### src/rtl/ras_ctrl_if.sv
// Fetch-side control-flow bundle between the fetch stage, ras_ctrl and the RAS.
// The master drives fetch/flush/retire inputs; ras_ctrl (slave) drives RAS controls and stats.
interface ras_ctrl_if;
  logic        gc_fetch_flush;
  logic        fetch_accept;
  logic [31:0] fetch_pc;
  logic        fetch_is_branch;
  logic        fetch_is_jal;
  logic        fetch_is_jalr;
  logic        fetch_is_compressed;
  logic [4:0]  fetch_rd;
  logic [4:0]  fetch_rs1;
  logic        cf_retire;

  logic        ras_push;
  logic        ras_pop;
  logic [31:0] ras_new_addr;
  logic        ras_branch_fetched;
  logic        ras_branch_retired;
  logic        use_ras_target;
  logic        fetch_stall;
  logic [31:0] stat_push;
  logic [31:0] stat_pop;
  logic [31:0] stat_ovf;

  modport master (
    output gc_fetch_flush, fetch_accept, fetch_pc, fetch_is_branch, fetch_is_jal,
           fetch_is_jalr, fetch_is_compressed, fetch_rd, fetch_rs1, cf_retire,
    input  ras_push, ras_pop, ras_new_addr, ras_branch_fetched, ras_branch_retired,
           use_ras_target, fetch_stall, stat_push, stat_pop, stat_ovf
  );

  modport slave (
    input  gc_fetch_flush, fetch_accept, fetch_pc, fetch_is_branch, fetch_is_jal,
           fetch_is_jalr, fetch_is_compressed, fetch_rd, fetch_rs1, cf_retire,
    output ras_push, ras_pop, ras_new_addr, ras_branch_fetched, ras_branch_retired,
           use_ras_target, fetch_stall, stat_push, stat_pop, stat_ovf
  );
endinterface

### src/rtl/ras_ctrl.sv
// RAS fetch sequencer: link-hint classification, checkpoint occupancy bound, flush recovery.
// Optional statistics counters built when RAS_CTRL_STATS_EN is defined; otherwise stat_* read 0.
module ras_ctrl #(
  parameter int MAX_IDS   = 8,
  parameter int RAS_DEPTH = 8
) (
  input logic     clk,
  input logic     rst,
  ras_ctrl_if.slave bus
);
  localparam int OCC_W = $clog2(MAX_IDS + 1);

  typedef enum logic [1:0] {
    S_RUN     = 2'd0,
    S_FLUSH   = 2'd1,
    S_RECOVER = 2'd2
  } state_t;

  state_t           r_state;
  state_t           w_state_nxt;
  logic [OCC_W-1:0] r_occ;
  logic [OCC_W-1:0] w_occ_nxt;

  logic w_run;
  logic w_live;
  logic w_cf;
  logic w_link_rd;
  logic w_link_rs1;
  logic w_push;
  logic w_pop;
  logic w_retired;
  logic w_full;
  logic w_stall;

  assign w_link_rd  = (bus.fetch_rd  == 5'd1) || (bus.fetch_rd  == 5'd5);
  assign w_link_rs1 = (bus.fetch_rs1 == 5'd1) || (bus.fetch_rs1 == 5'd5);
  assign w_full     = (r_occ == OCC_W'(MAX_IDS));

  always_ff @(posedge clk) begin
    if (rst) begin
      r_state <= S_RUN;
      r_occ   <= '0;
    end else begin
      r_state <= w_state_nxt;
      r_occ   <= w_occ_nxt;
    end
  end

  always_comb begin
    w_state_nxt = r_state;
    w_occ_nxt   = r_occ;
    w_push      = 1'b0;
    w_pop       = 1'b0;
    w_run       = (r_state == S_RUN) && !rst;
    // A flush in the same cycle discards the fetch and the retire.
    w_live      = w_run && !bus.gc_fetch_flush;
    w_cf        = w_live && bus.fetch_accept &&
                  (bus.fetch_is_branch || bus.fetch_is_jal || bus.fetch_is_jalr);
    w_retired   = w_live && bus.cf_retire && (r_occ != '0);
    w_stall     = !rst && ((r_state != S_RUN) || (w_full && !bus.cf_retire));

    if (w_cf && bus.fetch_is_jal) begin
      w_push = w_link_rd;
    end else if (w_cf && bus.fetch_is_jalr) begin
      w_push = w_link_rd;
      // rd==rs1 (both link) is a plain call: push without popping.
      w_pop  = w_link_rs1 && (!w_link_rd || (bus.fetch_rd != bus.fetch_rs1));
    end

    if (bus.gc_fetch_flush) begin
      w_state_nxt = S_FLUSH;
      w_occ_nxt   = '0;
    end else begin
      unique case (r_state)
        S_FLUSH:   w_state_nxt = S_RECOVER;
        S_RECOVER: w_state_nxt = S_RUN;
        default:   w_state_nxt = S_RUN;
      endcase
      if (w_cf && !w_retired && !w_full) begin
        w_occ_nxt = r_occ + 1'b1;
      end else if (!w_cf && w_retired) begin
        w_occ_nxt = r_occ - 1'b1;
      end
    end
  end

  assign bus.ras_push           = w_push;
  assign bus.ras_pop            = w_pop;
  assign bus.use_ras_target     = w_pop;
  assign bus.ras_new_addr       = bus.fetch_pc + (bus.fetch_is_compressed ? 32'd2 : 32'd4);
  assign bus.ras_branch_fetched = w_cf;
  assign bus.ras_branch_retired = w_retired;
  assign bus.fetch_stall        = w_stall;

`ifdef RAS_CTRL_STATS_EN
  localparam int DEP_W = $clog2(RAS_DEPTH + 1);

  logic [DEP_W-1:0] r_depth;
  logic [31:0]      r_stat_push;
  logic [31:0]      r_stat_pop;
  logic [31:0]      r_stat_ovf;
  logic             w_depth_full;

  assign w_depth_full = (r_depth == DEP_W'(RAS_DEPTH));

  // Shadow depth only mirrors push/pop; flush cycles never push or pop so it holds.
  always_ff @(posedge clk) begin
    if (rst) begin
      r_depth     <= '0;
      r_stat_push <= '0;
      r_stat_pop  <= '0;
      r_stat_ovf  <= '0;
    end else begin
      if (w_push && (r_stat_push != '1)) r_stat_push <= r_stat_push + 32'd1;
      if (w_pop  && (r_stat_pop  != '1)) r_stat_pop  <= r_stat_pop  + 32'd1;
      if (w_push && w_depth_full && (r_stat_ovf != '1)) r_stat_ovf <= r_stat_ovf + 32'd1;
      if (w_push && !w_pop && !w_depth_full) begin
        r_depth <= r_depth + 1'b1;
      end else if (w_pop && !w_push && (r_depth != '0)) begin
        r_depth <= r_depth - 1'b1;
      end
    end
  end

  assign bus.stat_push = r_stat_push;
  assign bus.stat_pop  = r_stat_pop;
  assign bus.stat_ovf  = r_stat_ovf;
`else
  logic w_unused_depth;
  assign w_unused_depth = (RAS_DEPTH > 0);
  assign bus.stat_push  = '0;
  assign bus.stat_pop   = '0;
  assign bus.stat_ovf   = '0;
`endif
endmodule

### src/flat_wrapper.sv
// flat-port wrapper written by rule: the top's interface ports become plain ports
module ras_ctrl_flat 
#(
  parameter int MAX_IDS   = 8,
  parameter int RAS_DEPTH = 8
)
  (clk, rst, bus_gc_fetch_flush, bus_fetch_accept, bus_fetch_pc, bus_fetch_is_branch, bus_fetch_is_jal, bus_fetch_is_jalr, bus_fetch_is_compressed, bus_fetch_rd, bus_fetch_rs1, bus_cf_retire, bus_ras_push, bus_ras_pop, bus_ras_new_addr, bus_ras_branch_fetched, bus_ras_branch_retired, bus_use_ras_target, bus_fetch_stall, bus_stat_push, bus_stat_pop, bus_stat_ovf);
  ras_ctrl_if bus_i ();
  input logic clk;
  input logic rst;
  input wire logic [$bits(bus_i.gc_fetch_flush)-1:0] bus_gc_fetch_flush;
  input wire logic [$bits(bus_i.fetch_accept)-1:0] bus_fetch_accept;
  input wire logic [$bits(bus_i.fetch_pc)-1:0] bus_fetch_pc;
  input wire logic [$bits(bus_i.fetch_is_branch)-1:0] bus_fetch_is_branch;
  input wire logic [$bits(bus_i.fetch_is_jal)-1:0] bus_fetch_is_jal;
  input wire logic [$bits(bus_i.fetch_is_jalr)-1:0] bus_fetch_is_jalr;
  input wire logic [$bits(bus_i.fetch_is_compressed)-1:0] bus_fetch_is_compressed;
  input wire logic [$bits(bus_i.fetch_rd)-1:0] bus_fetch_rd;
  input wire logic [$bits(bus_i.fetch_rs1)-1:0] bus_fetch_rs1;
  input wire logic [$bits(bus_i.cf_retire)-1:0] bus_cf_retire;
  output wire logic [$bits(bus_i.ras_push)-1:0] bus_ras_push;
  output wire logic [$bits(bus_i.ras_pop)-1:0] bus_ras_pop;
  output wire logic [$bits(bus_i.ras_new_addr)-1:0] bus_ras_new_addr;
  output wire logic [$bits(bus_i.ras_branch_fetched)-1:0] bus_ras_branch_fetched;
  output wire logic [$bits(bus_i.ras_branch_retired)-1:0] bus_ras_branch_retired;
  output wire logic [$bits(bus_i.use_ras_target)-1:0] bus_use_ras_target;
  output wire logic [$bits(bus_i.fetch_stall)-1:0] bus_fetch_stall;
  output wire logic [$bits(bus_i.stat_push)-1:0] bus_stat_push;
  output wire logic [$bits(bus_i.stat_pop)-1:0] bus_stat_pop;
  output wire logic [$bits(bus_i.stat_ovf)-1:0] bus_stat_ovf;
  assign bus_i.gc_fetch_flush = bus_gc_fetch_flush;
  assign bus_i.fetch_accept = bus_fetch_accept;
  assign bus_i.fetch_pc = bus_fetch_pc;
  assign bus_i.fetch_is_branch = bus_fetch_is_branch;
  assign bus_i.fetch_is_jal = bus_fetch_is_jal;
  assign bus_i.fetch_is_jalr = bus_fetch_is_jalr;
  assign bus_i.fetch_is_compressed = bus_fetch_is_compressed;
  assign bus_i.fetch_rd = bus_fetch_rd;
  assign bus_i.fetch_rs1 = bus_fetch_rs1;
  assign bus_i.cf_retire = bus_cf_retire;
  assign bus_ras_push = bus_i.ras_push;
  assign bus_ras_pop = bus_i.ras_pop;
  assign bus_ras_new_addr = bus_i.ras_new_addr;
  assign bus_ras_branch_fetched = bus_i.ras_branch_fetched;
  assign bus_ras_branch_retired = bus_i.ras_branch_retired;
  assign bus_use_ras_target = bus_i.use_ras_target;
  assign bus_fetch_stall = bus_i.fetch_stall;
  assign bus_stat_push = bus_i.stat_push;
  assign bus_stat_pop = bus_i.stat_pop;
  assign bus_stat_ovf = bus_i.stat_ovf;
  ras_ctrl #(.MAX_IDS(MAX_IDS), .RAS_DEPTH(RAS_DEPTH)) u_core (.clk(clk), .rst(rst), .bus(bus_i));
endmodule
### config.mk
export PLATFORM = ihp-sg13g2
export DESIGN_NAME = ras_ctrl_flat
export DESIGN_NICKNAME = d
export VERILOG_FILES = /design/src/rtl/ras_ctrl_if.sv /design/src/rtl/ras_ctrl.sv /design/src/flat_wrapper.sv
export SDC_FILE = /design/constraint.sdc
export NUM_CORES = 1
export LEC_CHECK = 0
export CELL_PAD_IN_SITES_DETAIL_PLACEMENT = 1
export CELL_PAD_IN_SITES_GLOBAL_PLACEMENT = 1
export CORE_MARGIN = 20
export CORE_UTILIZATION = 44
export DETAILED_ROUTE_END_ITERATION = 8
export DONT_BUFFER_PORTS = 1
export HOLD_SLACK_MARGIN = 0.03
export PLACE_DENSITY_LB_ADDON = 0.1
export SYNTH_ARGS = -nofsm -noshare
export SYNTH_HDL_FRONTEND = slang
export SYNTH_SLANG_ARGS = --single-unit
### constraint.sdc
create_clock -name clk -period 3.2 [get_ports clk]
set_input_delay 0.32 -clock clk [delete_from_list [all_inputs] [get_ports clk]]
set_output_delay 0.32 -clock clk [all_outputs]
set_load 0.005 [all_outputs]
# Yosys cells after proc, flatten, opt, wreduce, memory -nomap -nowiden
# Cells that the tools add are included.
# word_totals
register_bits	6
wordCells	54
input_bits	51
output_inout_bits	134
# classes
n_mux	9
reduce_logical	32
n_eq_ne	7
addsub	3
# ops
op	count
32-bit adder	1
1-bit logical AND	14
5-bit by 1-bit equality test with 1-bit output (second input constant)	2
5-bit by 3-bit equality test with 1-bit output (second input constant)	2
4-bit 2-to-1 mux	2
1-bit zero test	7
1-bit logical OR	6
1-bit 2-to-1 mux	5
5-bit != test	1
4-bit by 1-bit adder with 4-bit output (second input constant)	1
4-bit equality test (second input constant)	1
2-bit nonzero test	2
4-bit nonzero test	1
4-bit by 1-bit subtractor with 4-bit output (second input constant)	1
3-bit 2-to-1 mux	1
2-bit by 1-bit equality test with 1-bit output (second input constant)	1
2-bit zero test	1
2-bit 2-to-1 mux	1
2-bit OR reduction	1

# Depth between registers and ports, before layout
# Gate-level depths: netlist of the first run.
# depth
depth_word	9
ltp_mapped	6
ltp_nobuf	5

# Worst setup path after synthesis of the first run
# Ideal clock, no wire load.
# synth_path
path_kind	input -> output
startpoint	in bus_fetch_pc[7]
endpoint	out bus_ras_new_addr[26]
t_arrival_ns	1.321
path_stages	5
slack_ns	1.559
path_buffers	0
required_time_ns	2.880
path_cell_list	and4_1 > nand4_1 > nor3_2 > and4_1 > xor2_1
# synth_between
elab_chain_len	1
# synth_lines
item	line	source
start: declaration	flat_wrapper.sv:13	input wire logic [$bits(bus_i.fetch_pc)-1:0] bus_fetch_pc;
32-bit adder	ras_ctrl.sv:90	assign bus.ras_new_addr = bus.fetch_pc + (bus.fetch_is_compressed ? 32'd2 : 32'd4);
end: declaration	flat_wrapper.sv:23	output wire logic [$bits(bus_i.ras_new_addr)-1:0] bus_ras_new_addr;
# Every way passes these cells.

# Final worst setup path of the first run
# Ends and elaborated chain as after synthesis.

==> reports/results.ini, run 1 <==
[route]
via_count=1150
drc=0
drt_iter0_drc=45
drt-total-wl_um=8100
drt_pass1_iterations=4
routedWlPerCell_um=33.3
antenna_left=0
viasPerCell=4.73

[die]
row_count=19
dieWidth_um=115
taps=0
start_util_pct=46.6
core_area_um2=5380
ios=185
die_area_um2=13300
fp.dieH_um=115

[timing]
slew_headroom_pct=80.5
hold_viol=0
finalMaxSlewViolations=0
worst_slew_pin_slew_ps=489
worst_slack_ps=1390
finClkSkew_ps=3.07
rsz0062_at_grt=no
min_period_ps=1810
maxClockFrequency_mhz=553
fanout_violations=0
tns_ps=0
fin_crit_sh_pct=56.5
setup_violations=0

[grt]
grt_pass1_vias=1226
grt_usage_pct=7.83
overflow=0
grt_max_degree=9
antenna_found_initial=0
grt_pass1_wl_um=11000

[worst_setup_path]
crit_buf_inv=1
endpoint_kind=output port
startpoint_type=input pin
reg2reg_depth=5
critPathTopFamily=simple AND/OR/NAND/NOR gates
worstReg2RegStart=u_core.r_state[1]
worstPathArrival_ps=1490
required_ps=2880
r2r_slack_ps=1690
crit_path_frequent_cell=and4_1
crit_fanout=8
critPathSlowestCell=nand4_1
crit_chain=and4_1, nand4_1, nor3_2, buf_1, and4_1, xor2_1
r2r-end=u_core.r_occ[2]
cpPeakStageDelay_ps=280
path_class=in2out

[placed_design]
place_congestion=0.627
portBuffers=0
post-dp-hpwl_um=7520
dp_slack_ps=1410
dp.cells=240

[clock_network]
path_clk_slew_ps=30
cts_tree=built
cts_sinks=6
cts_buffers=3
cts_root_buffer=buf_4
clk_latency_ps=160
cts_max_path_buffers=2
cts-resized-gates=0
postCtsSetupRepairBufs=0
hold_buffers=0
cts_max_level=1

[job]
cap_viol_max_count=0

[logic_synthesis]
synth_area_leaders=buf_1 (29%), xnor2_1 (14%), dfrbpq_1 (12%)
yosys.area.top_type_share_pct=28.7
synthDistinctLibCells=28
yosysTopAreaCell=buf_1
synth-seq-cells=6
synth_seq_area_share_pct=11.7
syn_avg_cell_area_um2=10.5
synth_cells=238
syn_area_um2=2500
yosys_warnings=1

[layout]
diodes=0
drive_gt1_share_pct=2.06
layout_common_cells=tielo (96), xnor2_1 (25), nand3_1 (15)
syn_to_final_growth_pct=1.67
n_fill_cell=447
final_nets=296
layout_commonest_cell=tielo
final_cells=243

[min_path]
min_to=u_core.r_state[0]
min_path_cells=1
hold_path_class=in2reg
hold_path.startpoint=rst

[power_and_ir_drop]
ir_worst_vdd_uv=647
leakagePower_nw=153
power_density_nw_per_um2=85.4

[status]
status=finished, final reports clean

-- area by class of cell --
class | count | area, µm² | area share [%]
Clock buffer | 3 | 43.5 | 1.71
Inverter | 5 | 27.2 | 1.07
Multi-Input combinational cell | 125 | 1430 | 56.0
Sequential cell | 6 | 294 | 11.5
Tie cell | 102 | 740 | 29.1
Timing Repair Buffer | 2 | 14.5 | 0.570
-- report_power, final --
part,total (mW),internal [mW],switching [mW]
logic,0.0572,0.0174,0.0398
registers,0.106,0.104,0.00190
clock network,0.0539,0.0342,0.0196
-- per-layer routing --
metal / track usage, % / share of wire, % / routed length (µm) / up-vias
Metal1: - / - / - / 614
Metal4: 0 / 0.28 / 23 / 0
Metal2: 21.5 / 60 / 4820 / 528
Metal5: 0 / 0 / 0 / -
Metal3: 11.2 / 40 / 3260 / 8
-- Yosys cell counts --
library cell,n
and3_1,3
nand2_1,9
nor4_2,1
o21ai_1,3
buf_8,1
xor2_1,8
nor3_2,1
or3_1,3
nand2b_1,3
buf_1,99
tielo,1
nand3_1,15
nand3b_1,2
xnor2_1,25
mux2_1,2
nand4_1,14
nor4_1,7
or2_1,2
or4_1,1
tiehi,1
nor2_1,5
and4_1,5
and2_1,6
nor3_1,1
nor2b_1,4
dfrbpq_1,6
a21oi_1,5
inv_1,5
-- sequential cells by signal (all words and copies together) (netlist names) --
name,flops
u_core.r_occ,4
u_core.r_state,2
-- how the worst max path moves through the flow --
stage | cells past startpoint | start | to
finish | 6 | bus_fetch_pc[7] | bus_ras_new_addr[26]
CTS | 6 | bus_fetch_pc[7] | bus_ras_new_addr[26]
global route | 6 | bus_fetch_pc[7] | bus_ras_new_addr[26]
floorplan | 5 | bus_fetch_pc[7] | bus_ras_new_addr[26]
detailed placement | 6 | bus_fetch_pc[7] | bus_ras_new_addr[26]
global placement | 6 | bus_fetch_pc[7] | bus_ras_new_addr[26]
-- logic make-up after synthesis --
family                 synth area share [%]
flip-flops                             11.7
multiplexers                           1.45
AO/OA/AOI/OAI                          2.90
buffers and inverters                  30.7
XOR/XNOR                               19.1
AND/OR/NAND/NOR                        33.5
other                                 0.580
-- worst reg2reg max path: cells and delay by family (launching register included) --
family | cells | stage delay [ps]
simple gates | 2 | 670
compound gates | 1 | 110
flops | 1 | 190
mux | 1 | 230
buf+inv | 1 | 180
-- through the flow --
stage	util (%)	hold slack, ps	instance area [µm²]	power, mW
finish	47.3	215	2550	0.217
CTS	47.3	215	2550	0.212
global placement	46.5	262	2500	0.155
global route	47.3	215	2550	0.232
detailed placement	46.5	277	2500	0.157
floorplan	-	250	3230	0.171
Note: power is estimated with default switching activity, not from simulation.
==> inputs of run 2 (changes only) <==
Settings changed: CORE_UTILIZATION 44 to 41.
Clock period 3.2 ns to 1.8 ns, I/O delays scaled along.
==> run 2 against run 1 <==
  * First-iteration DRC count is 13% lower
  * Utilization is 1.6 points lower
  * Total power increased by 77%
  * Critical path depth is the same
  * Clock skew hardly changed
  * Via count increased by 0.78%
  * Register-to-register slack worse by 1200 ps
  * Critical endpoint is now bus_ras_new_addr[23]
  * Largest cell class unchanged
==> reports/results.ini, run 2 (synthesis results as in run 1) <==
[route]
metal2_length_um=4330
drt-total-wl_um=7990
wl_metal3_um=3570
drt_iter0_drc=39
viasPerCell=4.75
dr.max_layer_used=Metal4
via_count=1159
antenna_left=0
wl_metal4_um=84
drt_pass1_iterations=4
routedWlPerCell_um=32.7
drc=0

[timing]
slew_headroom_pct=86.0
tns_ps=0
hold_viol=0
worst_slew_pin_slew_ps=350
maxClockFrequency_mhz=673
min_period_ps=1490
finClkSkew_ps=2.71
worst_slack_ps=315
fanout_violations=0
fin_crit_sh_pct=82.5
setup_violations=0
finalMaxSlewViolations=0
rsz0062_at_grt=no

[grt]
overflow=0
grt_pass1_wl_um=10700
grt_max_degree=9
grt_pass1_vias=1250
grt_usage_pct=7.32
antenna_found_initial=0

[layout]
syn_to_final_growth_pct=1.96
final_util_pct=45.7
top_register=u_core.r_occ
layout_commonest_cell=tielo
largest_reg_flops=4
top_regs=u_core.r_occ: 4 flops, u_core.r_state: 2 flops
final_cells=244
diodes=0
drive_gt1_share_pct=2.05
layout_common_cells=tielo (96), xnor2_1 (25), nand3_1 (15)
final_nets=297

[placed_design]
place_congestion=0.648
dp.cells=241
post-dp-hpwl_um=7440
portBuffers=0
dp_slack_ps=286

[clock_network]
path_clk_slew_ps=30
cts_max_path_buffers=2
clk_latency_ps=160
postCtsSetupRepairBufs=0
cts_root_buffer=buf_4
cts-resized-gates=0
hold_buffers=0
cts_tree=built
cts_sinks=6
cts_buffers=3
cts_max_level=1

[worst_setup_path]
worstPathArrival_ps=1310
startpoint_type=input pin
endpoint_kind=output port
required_ps=1620
crit_fanout=6
path_class=in2out

[die]
die_area_um2=14000
start_util_pct=44.8
taps=0
fp.dieH_um=118
ios=185
core_area_um2=5580
row_count=19
dieWidth_um=118

[power_and_ir_drop]
power_density_nw_per_um2=150
power_mw=0.384
ir_worst_vdd_uv=1740
leakagePower_nw=162

[status]
status=finished, final reports clean

[min_path]
hold_path_class=in2reg

[job]
cap_viol_max_count=0

## run 2: changes by cell type in the layout (fill, tap and decap cells not counted), sizes merged
cell  before  now
buf        5    6
## run 2: final cells by class
type | count | area [µm²]
multi-input cells | 125 | 1430
clock buffers | 3 | 43.5
tie cells | 102 | 740
repair buffers | 3 | 21.8
flip-flops and latches | 6 | 294
fillers | 475 | 3030
inverters | 5 | 27.2
## run 2: where the power goes
| group | switching [mW] | internal [mW] |
|---|---|---|
| clock | 0.0334 | 0.0607 |
| combinational | 0.0694 | 0.0312 |
| sequential | 0.00345 | 0.185 |
| total | 0.106 | 0.277 |
## run 2: worst paths after layout
| path | start | slack [ps] | endpoint | cells after the start |
|---|---|---|---|---|
| setup / recovery | bus_fetch_pc[7] | 310 | bus_ras_new_addr[23] | 6 |
| hold / removal | rst | 70 | u_core.r_state[0] | 1 |
| setup reg to reg | u_core.r_state[1] | 480 | u_core.r_occ[0] | 7 |
| hold reg to reg | u_core.r_state[1] | 280 | u_core.r_state[1] | 1 |
## run 2: per-layer routing
layer | track usage, % | up-vias
Metal1 | - | 616
Metal2 | 18.5 | 527
Metal3 | 11.6 | 16
Metal4 | 0.137 | 0
Metal5 | 0 | -
## run 2: critical path, stage by stage
cell and delay [ps]:
and4_1 160, nand4_1 280, nor3_2 210, buf_1 180
nand4_1 150, xnor2_1 140
## run 2: through the flow
stage                     hold slack, ps  cell area, µm²
after floorplan                      233            3230
after global placement               239            2510
after detailed placement             239            2510
after CTS                           73.2            2550
after global routing                70.6            2550
final                               73.5            2550
